--- src/rtl/uart_hakem_pkt.sv ---
// Shared types and helpers for the round-robin UART transmitter arbiter.
package uart_hakem_pkt;

  typedef enum logic [1:0] {
    SEC     = 2'd0,
    SUN     = 2'd1,
    KILITLI = 2'd2
  } durum_t;

  localparam int UART_VERI_GEN = 8;

  // Width of an owner index; a single requester still needs one bit.
  function automatic int ist_gen(input int n);
    return (n > 1) ? $clog2(n) : 1;
  endfunction

endpackage

--- src/rtl/uart_rr_secici.sv ---
// Combinational round-robin picker: searches from son_sahip_i+1 upward, wrapping modulo N.
module uart_rr_secici
  import uart_hakem_pkt::*;
#(
  parameter int N = 4,
  parameter int W = ist_gen(N)
) (
  input  logic [N-1:0] istek_i,
  input  logic [W-1:0] son_sahip_i,
  output logic         var_o,
  output logic [W-1:0] kazanan_o
);

  // Wrap uses an integer modulo so non-power-of-two N never lands on a phantom index.
  always_comb begin
    int idx;
    var_o     = 1'b0;
    kazanan_o = '0;
    idx       = 0;
    for (int k = 1; k <= N; k++) begin
      idx = (int'(son_sahip_i) + k) % N;
      if (!var_o && istek_i[W'(idx)]) begin
        var_o     = 1'b1;
        kazanan_o = W'(idx);
      end
    end
  end

endmodule

--- src/rtl/uart_verici_hakem.sv ---
// Round-robin arbiter sharing one UART transmitter between N_IST byte-stream requesters.
// Optional lock timeout enabled by defining UART_HAKEM_ZAMAN_ASIMI_EN.
module uart_verici_hakem
  import uart_hakem_pkt::*;
#(
  parameter int N_IST       = 4,
  parameter int KILIT_ZAMAN = 1000000
) (
  input  logic                             clk_g,
  input  logic                             rst_g,
  input  logic [N_IST-1:0]                 ist_gecerli,
  input  logic [UART_VERI_GEN*N_IST-1:0]   ist_veri,
  input  logic [N_IST-1:0]                 ist_son,
  output logic [N_IST-1:0]                 ist_hazir,
  output logic [UART_VERI_GEN-1:0]         ver_veri,
  output logic                             ver_gecerli,
  input  logic                             verici_hazir,
  output logic [ist_gen(N_IST)-1:0]        sahip,
  output logic                             mesgul
);

  localparam int SW = ist_gen(N_IST);

  durum_t                   durum_q, durum_d;
  logic [UART_VERI_GEN-1:0] tampon_q, tampon_d;
  logic                     son_r_q, son_r_d;
  logic [SW-1:0]            sahip_q, sahip_d;
  logic [SW-1:0]            son_sahip_q, son_sahip_d;
  logic                     bekle_q;
  logic                     sec_var;
  logic [SW-1:0]            sec_kazanan;
  logic [UART_VERI_GEN-1:0] veri_dizi [N_IST];

`ifdef UART_HAKEM_ZAMAN_ASIMI_EN
  localparam int SAYAC_GEN = (KILIT_ZAMAN > 1) ? $clog2(KILIT_ZAMAN) : 1;
  logic [SAYAC_GEN-1:0] sayac_q, sayac_d;
`endif

  always_comb begin
    for (int i = 0; i < N_IST; i++) begin
      veri_dizi[i] = ist_veri[UART_VERI_GEN*i +: UART_VERI_GEN];
    end
  end

  uart_rr_secici #(
    .N (N_IST),
    .W (SW)
  ) u_secici (
    .istek_i     (ist_gecerli),
    .son_sahip_i (son_sahip_q),
    .var_o       (sec_var),
    .kazanan_o   (sec_kazanan)
  );

  // bekle_q keeps arbitration closed for one cycle after reset is released.
  always_ff @(posedge clk_g) begin
    if (rst_g) begin
      durum_q     <= SEC;
      tampon_q    <= '0;
      son_r_q     <= 1'b0;
      sahip_q     <= '0;
      son_sahip_q <= SW'(N_IST - 1);
      bekle_q     <= 1'b1;
`ifdef UART_HAKEM_ZAMAN_ASIMI_EN
      sayac_q     <= '0;
`endif
    end else begin
      durum_q     <= durum_d;
      tampon_q    <= tampon_d;
      son_r_q     <= son_r_d;
      sahip_q     <= sahip_d;
      son_sahip_q <= son_sahip_d;
      bekle_q     <= 1'b0;
`ifdef UART_HAKEM_ZAMAN_ASIMI_EN
      sayac_q     <= sayac_d;
`endif
    end
  end

  always_comb begin
    durum_d     = durum_q;
    tampon_d    = tampon_q;
    son_r_d     = son_r_q;
    sahip_d     = sahip_q;
    son_sahip_d = son_sahip_q;
    ist_hazir   = '0;
    ver_gecerli = 1'b0;
`ifdef UART_HAKEM_ZAMAN_ASIMI_EN
    sayac_d     = sayac_q;
`endif
    unique case (durum_q)
      SEC: begin
        if (!bekle_q && sec_var) begin
          ist_hazir[sec_kazanan] = 1'b1;
          tampon_d = veri_dizi[sec_kazanan];
          son_r_d  = ist_son[sec_kazanan];
          sahip_d  = sec_kazanan;
          durum_d  = SUN;
        end
      end
      SUN: begin
        ver_gecerli = 1'b1;
        if (verici_hazir) begin
          if (son_r_q) begin
            son_sahip_d = sahip_q;
            durum_d     = SEC;
          end else begin
            durum_d = KILITLI;
`ifdef UART_HAKEM_ZAMAN_ASIMI_EN
            sayac_d = '0;
`endif
          end
        end
      end
      KILITLI: begin
        ist_hazir[sahip_q] = 1'b1;
        if (ist_gecerli[sahip_q]) begin
          tampon_d = veri_dizi[sahip_q];
          son_r_d  = ist_son[sahip_q];
          durum_d  = SUN;
`ifdef UART_HAKEM_ZAMAN_ASIMI_EN
        end else if (sayac_q == SAYAC_GEN'(KILIT_ZAMAN - 1)) begin
          son_sahip_d = sahip_q;
          durum_d     = SEC;
        end else begin
          sayac_d = sayac_q + 1'b1;
`endif
        end
      end
      default: durum_d = SEC;
    endcase
    if (rst_g) begin
      ist_hazir   = '0;
      ver_gecerli = 1'b0;
    end
  end

  assign ver_veri = tampon_q;
  assign sahip    = sahip_q;
  assign mesgul   = (durum_q != SEC) && !rst_g;

endmodule

--- config.mk ---
export PLATFORM = asap7
export DESIGN_NAME = uart_verici_hakem
export DESIGN_NICKNAME = d
export VERILOG_FILES = /design/src/rtl/uart_hakem_pkt.sv /design/src/rtl/uart_rr_secici.sv /design/src/rtl/uart_verici_hakem.sv
export SDC_FILE = /design/constraint.sdc
export NUM_CORES = 1
export LEC_CHECK = 0
export ABC_AREA = 1
export ABC_CLOCK_PERIOD_IN_PS = 660
export BUFFER_PORTS_ARGS = -buffer_cell BUFx2_ASAP7_75t_R
export CAP_MARGIN = 20
export CORE_UTILIZATION = 40
export CORNER = WC
export DETAILED_ROUTE_END_ITERATION = 8
export PLACE_DENSITY = 0.67
export SYNTH_ARGS = -nofsm -noshare
export SYNTH_HDL_FRONTEND = slang
export SYNTH_SLANG_ARGS = --single-unit
--- constraint.sdc ---
# times in ps, capacitances in fF
create_clock -name clk_g -period 660 [get_ports clk_g]
set_input_delay 33 -clock clk_g [delete_from_list [all_inputs] [get_ports clk_g]]
set_output_delay 33 -clock clk_g [all_outputs]
set_load 0.5 [all_outputs]
==> metrics.md, run 1 <==
| Metric | Value |
|---|---|
| Slew HR | `0.417` |
| Sequential area share after synthesis | `0.143` |
| Cells after Synth | `299` |
| Num CTS Buffers | `3` |
| Port Buf Inserts | `58` |
| Core footprint | `79.9 um^2` |
| Global-route wire length before repair | `1.17 mm` |
| M3 WL | `338 um` |
| Routed WL per cell | `1.72 um` |
| Setup TNS | `0 ps` |
| Cell Area, Placed | `36.9 um^2` |
| Skew final | `4.87 ps` |
| Gr usage total | `0.0734` |
| Ports | `59` |
| Commonest non-fill, non-tap cell in the layout | `BUFx2` |
| Die X | `11.0 um` |
| Final #Nets | `401` |
| Peak fanout along the critical path | `12` |
| Crit path launch type | `flip-flop` |
| Ys flop type | `DFFHQNx1` |
| LEAKAGE | `417 nW` |
| HP Class | `in -> reg` |
| Most frequent cells in the layout | `BUFx2, INVx1, AOI21x1` |
| DR vias | `2669` |
| Initial Util | `0.410` |
| Die area | `122 um^2` |
| Post-layout min period | `624 ps` |
| Synth warnings | `1` |
| CTS Root Buffer Type | `BUFx2` |
| RSZ-0062 raised after global routing | `no` |
| F_max | `1600 MHz` |
| FFs w/ async S/R, synth | `0` |
| Synth area leader | `AOI21x1` |
| Drt drc | `0` |
| # setup viols final | `0` |
| Synth unique cells | `32` |
| FP Rows | `33` |
| RePlAce Congestion | `0.544` |
| Syn Nets | `342` |
| Slew Limit Fails | `0` |
| Max Root-Sink Buffers | `2` |
| Crit share post-route | `0.945` |
| DR WL M4 | `66 um` |
| Area Overhead vs Synth | `15.2%` |
| WS Path Type | `reg -> out` |
| Mapped cell area | `32.7 um^2` |
| Top cell type's share of synthesized area | `0.207` |
| Top post-synthesis cells by area | `AOI21x1, DFFHQNx1, OAI21x1` |
| Vias per inst | `6.31` |
| CTS clock-pin slew for the worst setup and hold paths | `48 ps` |
| Critical path arrival | `591 ps` |
| Post-detail-place hpwl | `587 um` |
| Final hold violations | `0` |
| Pre-antenna DRT Iters | `3` |
| Setup crit end kind | `output pin` |
| WL final | `726 um` |
| Grt total ovfl | `0` |
| Die Ht | `11.0 um` |
| Synthesis-stage register bit count | `16` |
| Largest net degree at the start of global routing | `21` |
| Worst Max-Slew Pin Slew | `187 ps` |
| Number of diodes | `0` |
| CTS Sinks | `16` |
| CTS tree | `done` |
| Insertion delay to the later sink of the worst-skew pair | `67 ps` |
| M2 Wirelength | `293 um` |
| Share of layout cells above drive strength 1 | `0.331` |
| Worst path required time | `627 ps` |
| MaxCap Viol Count | `0` |
| Vias in the first global route | `2576` |
| Power per cell area | `4230 mW/mm^2` |
| H-tree levels | `1` |
| Status | `finished clean` |
| Syn avg cell area | `0.109 um^2` |
| Drt initial violations | `54` |
| Final ANT Viol Nets | `0` |
| VDD IR max | `1.25 mV` |
| Final Instance Area | `37.7 um^2` |
[registers in the layout, indices dropped and copies added (netlist names)]
register / cells
son_r_q: 1
bekle_q: 1
durum_q: 2
ver_veri: 8
sahip: 2
son_sahip_q: 2
[worst paths after layout]
path                            cells past startpoint                  endpoint                   startpoint  slack (ps)
worst max-delay path                               13              ist_hazir[1]  son_sahip_q[0]$_SDFFE_PP1P_          36
worst max register to register                     14  ver_veri[2]$_SDFFE_PP0P_  son_sahip_q[0]$_SDFFE_PP1P_          74
worst min-delay path                                3           bekle_q$_DFF_P_                        rst_g          20
worst min register to register                      3  ver_veri[3]$_SDFFE_PP0P_     ver_veri[3]$_SDFFE_PP0P_          99
[repair_timing]
action                                 4_1_cts  5_1_grt
setup buffers                                0        3
resized for setup                            0        1
endpoints found under the hold margin        1        0
setup endpoints to repair                    0        4
hold buffers                                 2        0
[layout make-up]
cell class                      count  area, um^2
Fill cell                         466        42.2
Clock buffer                        4       0.335
Sequential cell                    16        4.67
Tap cell                           66        1.92
Multi-Input combinational cell    205        22.8
Timing Repair Buffer               71        5.21
Inverter                           61        2.74
[report_power, final]
part	internal (mW)	switching, mW	total [mW]
Sequential	0.0341	0.00316	0.0373
Combinational	0.0442	0.0641	0.109
Clock	0.00580	0.00785	0.0137
[cell families (layout without fill, tap and decap cells)]
group	count (synthesis)	count (layout)	synth area share
AOI/OAI and AO/OA	135	135	0.476
buffers and inverters	78	136	0.161
and+or+nand+nor	68	68	0.209
DFF	16	16	0.143
xor gates and xnor gates	2	2	0.0102
[cells in the mapped netlist, drive strengths merged, types with 2 or more instances]
| cell type | instances |
|---|---|
| AND2 | 13 |
| AND3 | 5 |
| AO21 | 8 |
| AO22 | 18 |
| AO32 | 2 |
| AOI21 | 58 |
| BUF | 17 |
| DFFHQN | 16 |
| INV | 61 |
| NAND2 | 28 |
| NOR2 | 20 |
| OA21 | 14 |
| OAI21 | 34 |
[layer usage]
layer | GRT usage | part of all wire
M3 | 0.144 | 0.47
M4 | 0.0223 | 0.091
M2 | 0.171 | 0.40
M7 | 0 | 0
M5 | 0.0201 | 0.037
M6 | 0 | 0
[per-stage QoR]
step	cells	setup slack [ps]	util	hold WS, ps	power, mW
2_1_floorplan	299	150	-	17.0	0.134
3_3_place_gp	414	86.1	0.463	47.6	0.145
3_5_place_dp	414	73.5	0.463	48.1	0.146
4_1_cts	420	13.1	0.469	20.0	0.159
5_1_grt	423	12.4	0.472	19.6	0.167
6_report	423	36.5	0.472	20.3	0.160
[critical path, cell delays in order (launching register included)]
cell      delay (ps)
DFFHQNx1          83
BUFx3             59
INVx4             33
NAND2x1           32
AOI21x1           28
NOR2x2            41
INVx1             31
NAND2x1           33
NAND2x2           18
NAND2x1           27
INVx1             28
AO32x1            47
AND2x2            31
BUFx2             29
(Power assumes the default switching activity.)
==> run 2: changes to the inputs <==
--- a/config.mk
+++ b/config.mk
@@ -9,10 +9,12 @@
 export ABC_CLOCK_PERIOD_IN_PS = 660
 export BUFFER_PORTS_ARGS = -buffer_cell BUFx2_ASAP7_75t_R
 export CAP_MARGIN = 20
+export CELL_PAD_IN_SITES_DETAIL_PLACEMENT = 0
+export CELL_PAD_IN_SITES_GLOBAL_PLACEMENT = 1
 export CORE_UTILIZATION = 40
 export CORNER = WC
 export DETAILED_ROUTE_END_ITERATION = 8
-export PLACE_DENSITY = 0.67
+export PLACE_DENSITY = 0.84
 export SYNTH_ARGS = -nofsm -noshare
 export SYNTH_HDL_FRONTEND = slang
 export SYNTH_SLANG_ARGS = --single-unit
==> metrics.md, run 2 (synthesis gave the netlist of run 1 again) <==
| Metric | Value |
|---|---|
| CTS Root Buffer Type | `BUFx2` |
| Die Ht | `11.0 um` |
| Hold WS | `17.9 ps` |
| Grt total ovfl | `0` |
| Port Buf Inserts | `58` |
| F_max | `1590 MHz` |
| Gr usage total | `0.0727` |
| CTS clock-pin slew for the worst setup and hold paths | `51 ps` |
| CTS tree | `done` |
| Routed WL per cell | `1.67 um` |
| Delay-heaviest family, CP | `simple AND/OR/NAND/NOR gates` |
| Number of diodes | `0` |
| DR WL M4 | `57 um` |
| CTS Sinks | `16` |
| Layout fillers | `469` |
| Max stage delay on crit path | `83 ps` |
| Final #Nets | `404` |
| Cell Area, Placed | `36.9 um^2` |
| Drt drc | `0` |
| Die X | `11.0 um` |
| Num CTS Buffers | `3` |
| Skew final | `7.03 ps` |
| Crit share post-route | `0.950` |
| FP Rows | `33` |
| Slew Limit Fails | `0` |
| Die area | `122 um^2` |
| DR vias | `2701` |
| Power per cell area | `4230 mW/mm^2` |
| WL final | `711 um` |
| Crit path launch type | `flip-flop` |
| M2 Wirelength | `288 um` |
| Commonest non-fill, non-tap cell in the layout | `BUFx2` |
| Ports | `59` |
| RSZ-0062 raised after global routing | `no` |
| RePlAce Congestion | `0.566` |
| Area Overhead vs Synth | `15.7%` |
| M2 usage | `0.174` |
| GRT M3 Usage | `0.140` |
| Post-detail-place hpwl | `586 um` |
| Worst path slowest cell | `DFFHQNx1` |
| HP Class | `in -> reg` |
| Vias per inst | `6.34` |
| H-tree levels | `1` |
| VDD IR max | `1.20 mV` |
| # setup viols final | `0` |
| Buf+Inv Stages, Crit Path | `3` |
| CP Cell Sequence | `BUFx3 > INVx4 > NAND2x1 > NAND2x1 > NOR2x1 > NOR2x2 > AND3x1 > NOR2x1 > AO32x1 > AND2x2 > BUFx2` |
| Worst Slack Setup Final | `33.0 ps` |
| CTS resizes | `0` |
| Setup TNS | `0 ps` |
| Global-route wire length before repair | `1.19 mm` |
| Max Root-Sink Buffers | `2` |
| Core footprint | `79.9 um^2` |
| Final hold violations | `0` |
| Critical path arrival | `594 ps` |
| Peak fanout along the critical path | `12` |
| Drt initial violations | `31` |
| Reg area | `4.67 um^2` |
| M3 WL | `335 um` |
| Slew HR | `0.443` |
| Status | `finished clean` |
| Insertion delay to the later sink of the worst-skew pair | `68 ps` |
| M4 Usage GRT | `0.0181` |
| Vias in the first global route | `2571` |
| Area occupied by multi-input gates | `22.8 um^2` |
| Setup crit end kind | `output pin` |
| Worst Max-Slew Pin Slew | `178 ps` |
| Worst path required time | `627 ps` |
| Largest register FFs | `8` |
| Final ANT Viol Nets | `0` |
| MaxCap Viol Count | `0` |
| Most frequent cells in the layout | `BUFx2, INVx1, AOI21x1` |
| WS Path Type | `reg -> out` |
| Pre-CTS setup slack | `81.7 ps` |
| GR peak layer | `M2` |
| Post-layout min period | `627 ps` |
| Final Instance Area | `37.9 um^2` |
| Largest net degree at the start of global routing | `20` |
| Initial Util | `0.410` |
| Pre-antenna DRT Iters | `3` |
| LEAKAGE | `420 nW` |
| Share of layout cells above drive strength 1 | `0.333` |
==> run 2: cell types whose count changed in the layout (fill, tap and decap cells not counted), sizes merged <==
cell	previous run	this run
BUF	75	78
==> run 2: layout make-up <==
cell class / instances / share of cell area
clock buffer: 4 / 0.00886
sequential: 16 / 0.123
multi-input combinational: 205 / 0.601
timing repair buffer: 74 / 0.143
tap: 66 / 0.0508
inverter: 61 / 0.0724
==> run 2: through the flow <==
| step | std cells | power, mW | utilization |
|---|---|---|---|
| 2_1_floorplan | 299 | 0.134 | - |
| 3_3_place_gp | 413 | 0.145 | 0.462 |
| 3_5_place_dp | 413 | 0.145 | 0.462 |
| 4_1_cts | 419 | 0.158 | 0.468 |
| 5_1_grt | 426 | 0.168 | 0.474 |
| 6_report | 426 | 0.160 | 0.474 |
==> run 2: final timing paths <==
| kind | from | end | slack (ps) | depth (start not counted) |
|---|---|---|---|---|
| min | rst_g | bekle_q$_DFF_P_ | 18 | 3 |
| max | son_sahip_q[0]$_SDFFE_PP1P_ | ist_hazir[1] | 33 | 11 |
| max reg2reg | son_sahip_q[0]$_SDFFE_PP1P_ | ver_veri[2]$_SDFFE_PP0P_ | 72 | 14 |
| min reg2reg | ver_veri[5]$_SDFFE_PP0P_ | ver_veri[5]$_SDFFE_PP0P_ | 99 | 3 |
==> run 2: power by group <==
part	internal (mW)	switching, mW	leakage (nW)
sequential	0.0341	0.00333	46.3
combinational	0.0452	0.0636	369
clock	0.00580	0.00787	4.71
==> run 2: worst min-delay path, cell delays in order <==
cell	delay (ps)
BUFx2	23
BUFx2	30
BUFx2	28
==> run 2: per-layer routing <==
layer,vias to the layer above,share of wire
M7,-,0
M6,0,0
M5,0,0.041
M4,37,0.080
M3,137,0.47
M2,1423,0.41
M1,1104,-
==> run 2: what timing repair did <==
action | in CTS | in global routing
endpoints found under the setup margin | 0 | 2
hold endpoints to repair | 1 | 0
setup buffers | 0 | 7
hold buffers | 2 | 0
==> run 3: changes to the inputs <==
--- a/config.mk
+++ b/config.mk
@@ -5,16 +5,15 @@
 export SDC_FILE = /design/constraint.sdc
 export NUM_CORES = 1
 export LEC_CHECK = 0
-export ABC_AREA = 1
 export ABC_CLOCK_PERIOD_IN_PS = 660
 export BUFFER_PORTS_ARGS = -buffer_cell BUFx2_ASAP7_75t_R
 export CAP_MARGIN = 20
 export CELL_PAD_IN_SITES_DETAIL_PLACEMENT = 0
 export CELL_PAD_IN_SITES_GLOBAL_PLACEMENT = 1
-export CORE_UTILIZATION = 40
+export CORE_UTILIZATION = 38
 export CORNER = WC
 export DETAILED_ROUTE_END_ITERATION = 8
-export PLACE_DENSITY = 0.84
+export PLACE_DENSITY = 0.86
 export SYNTH_ARGS = -nofsm -noshare
 export SYNTH_HDL_FRONTEND = slang
 export SYNTH_SLANG_ARGS = --single-unit
==> metrics.md, run 3 <==
| Metric | Value |
|---|---|
| Worst path required time | `727 ps` |
| Hold_buf cts | `1` |
| Hold Path Stages | `2` |
| Post-detail-place hpwl | `444 um` |
| Routed WL per cell | `1.84 um` |
| Final hold violations | `0` |
| Synthesis-stage register bit count | `16` |
| CTS tree | `done` |
| Reg-to-reg slack, setup | `112 ps` |
| Most frequent cells in the layout | `BUFx2, AO21x1, AND2x2` |
| MaxCap Viol Count | `0` |
| CTS clock-pin slew for the worst setup and hold paths | `41 ps` |
| Hold wc startpoint | `rst_g` |
| CTS resizes | `0` |
| Synth unique cells | `22` |
| Final #Nets | `300` |
| FF-to-FF End | `ver_veri[1]$_SDFFE_PP0P_` |
| RSZ-0062 raised after global routing | `no` |
| Hold endpoint | `bekle_q$_DFF_P_` |
| Ports | `59` |
| Synth area leader | `DFFHQNx1` |
| Die Ht | `9.69 um` |
| Drt drc | `0` |
| Grt total ovfl | `0` |
| Setup crit end kind | `flip-flop` |
| Initial Util | `0.388` |
| Area Overhead vs Synth | `20.0%` |
| FP Rows | `28` |
| Port Buf Inserts | `58` |
| Slew Limit Fails | `0` |
| Num CTS Buffers | `3` |
| Worst Max-Slew Pin Slew | `216 ps` |
| Vias per inst | `6.81` |
| Commonest non-fill, non-tap cell in the layout | `BUFx2` |
| Slew HR | `0.324` |
| Crit share post-route | `0.830` |
| Syn Nets | `256` |
| DR vias | `2118` |
| Skew final | `5.99 ps` |
| Reg2reg start | `durum_q[1]$_SDFFE_PP0P_` |
| Top post-synthesis cells by area | `DFFHQNx1, AO21x1, AND2x2` |
| WS Path Type | `reg -> reg` |
| CTS Root Buffer Type | `BUFx2` |
| Gr usage total | `0.0738` |
| CTS Sinks | `16` |
| H-tree levels | `1` |
| Vias in the first global route | `2089` |
| Number of diodes | `0` |
| Drt initial violations | `70` |
| F_max | `1830 MHz` |
| Mapped cell area | `22.5 um^2` |
| Total chip power | `66.6 uW` |
| Reg area | `4.67 um^2` |
| Top cell type's share of synthesized area | `0.207` |
| Setup repair bufs after CTS | `0` |
| Top-count cell post-synth | `AO21x1` |
| HP Class | `in -> reg` |
| Cells after Synth | `213` |
| RePlAce Congestion | `0.526` |
| Share of layout cells above drive strength 1 | `0.439` |
| FFs w/ async S/R, synth | `0` |
| Die X | `9.69 um` |
| Insertion delay to the later sink of the worst-skew pair | `66 ps` |
| Ys flop type | `DFFHQNx1` |
| Status | `finished clean` |
| Sequential area share after synthesis | `0.207` |
| Synth cell count leaders | `AO21x1, AND2x2, INVx1, DFFHQNx1, BUFx2` |
| Area occupied by multi-input gates | `15.1 um^2` |
| Peak fanout along the critical path | `13` |
| Power per cell area | `2470 mW/mm^2` |
| VDD IR max | `0.704 mV` |
| WL final | `572 um` |
| Pre-antenna DRT Iters | `4` |
| # setup viols final | `0` |
| Layout fillers | `352` |
| Setup TNS | `0 ps` |
| Syn avg cell area | `0.106 um^2` |
| Die area | `94.0 um^2` |
| Core footprint | `58.0 um^2` |
| Crit path launch type | `flip-flop` |
| Final ANT Viol Nets | `0` |
| Synth warnings | `1` |
| Global-route wire length before repair | `926 um` |
| Worst reg2reg path depth | `6` |
| Largest net degree at the start of global routing | `22` |
| Max Root-Sink Buffers | `2` |
| Post-layout min period | `548 ps` |
| LEAKAGE | `315 nW` |
| Largest register FFs | `8` |
| Critical path arrival | `614 ps` |
run 3: changes by cell type in the layout (fill, tap and decap cells not counted), sizes merged, moves of 17 or more:
cell,previous run,this run
OAI21,34,0
NAND2,28,7
AND2,13,36
AO22,18,1
AOI21,58,0
AO21,8,41
INV,61,21
run 3: final cells by class:
class / instances / share of cell area
sequential: 16 / 0.173
multi-input combinational: 154 / 0.560
inverter: 21 / 0.0340
timing repair buffer: 61 / 0.165
clock buffer: 3 / 0.00810
tap: 56 / 0.0605
run 3: per-layer routing:
metal / share of wire / track usage / wire length, um / vias to the layer above
M7: 0 / 0 / 0 / -
M6: 0 / 0 / 0 / 0
M5: 0.068 / 0.0365 / 39 / 0
M4: 0.089 / 0.0224 / 51 / 35
M3: 0.48 / 0.152 / 276 / 148
M2: 0.36 / 0.148 / 204 / 1087
M1: - / - / - / 848
run 3: per-stage QoR:
stage / hold WS [ps] / instances / setup slack [ps] / cell area [um^2] / utilization
after CTS: 4.84 / 311 / 111 / 27.0 / 0.466
after detailed placement: 56.2 / 307 / 120 / 26.7 / 0.461
after global routing: 4.38 / 311 / 79.7 / 27.0 / 0.466
final: 6.12 / 311 / 112 / 27.0 / 0.466
after floorplan: 17.0 / 213 / 239 / 22.5 / -
after global placement: 55.7 / 307 / 131 / 26.7 / 0.461
run 3: worst max-delay path: stages (launching register included):
cell      delay [ps]
DFFHQNx1         113
INVx1             48
NAND2x1           83
AOI211x1          47
AOI211x1          99
NOR2x1            89
AO32x1            67
run 3: worst max path at each step:
stage,start,slack (ps),to,cells after the start
global route,durum_q[1]$_SDFFE_PP0P_,80,ver_veri[3]$_SDFFE_PP0P_,6
CTS,durum_q[1]$_SDFFE_PP0P_,111,ver_veri[6]$_SDFFE_PP0P_,6
floorplan,durum_q[1]$_SDFFE_PP0P_,239,ver_veri[1]$_SDFFE_PP0P_,8
detailed placement,durum_q[1]$_SDFFE_PP0P_,120,ver_veri[1]$_SDFFE_PP0P_,6
global placement,durum_q[1]$_SDFFE_PP0P_,131,ver_veri[3]$_SDFFE_PP0P_,6
finish,durum_q[1]$_SDFFE_PP0P_,112,ver_veri[1]$_SDFFE_PP0P_,6
run 3: logic make-up after synthesis:
| family | synth area share |
|---|---|
| compound gates | 0.369 |
| buf+inv | 0.121 |
| flops | 0.207 |
| simple gates | 0.303 |
run 3: power breakdown:
| part | internal [mW] | switching, mW |
|---|---|---|
| clock | 0.00367 | 0.00711 |
| combinational | 0.0155 | 0.0130 |
| sequential | 0.0254 | 0.00160 |
| total | 0.0446 | 0.0217 |
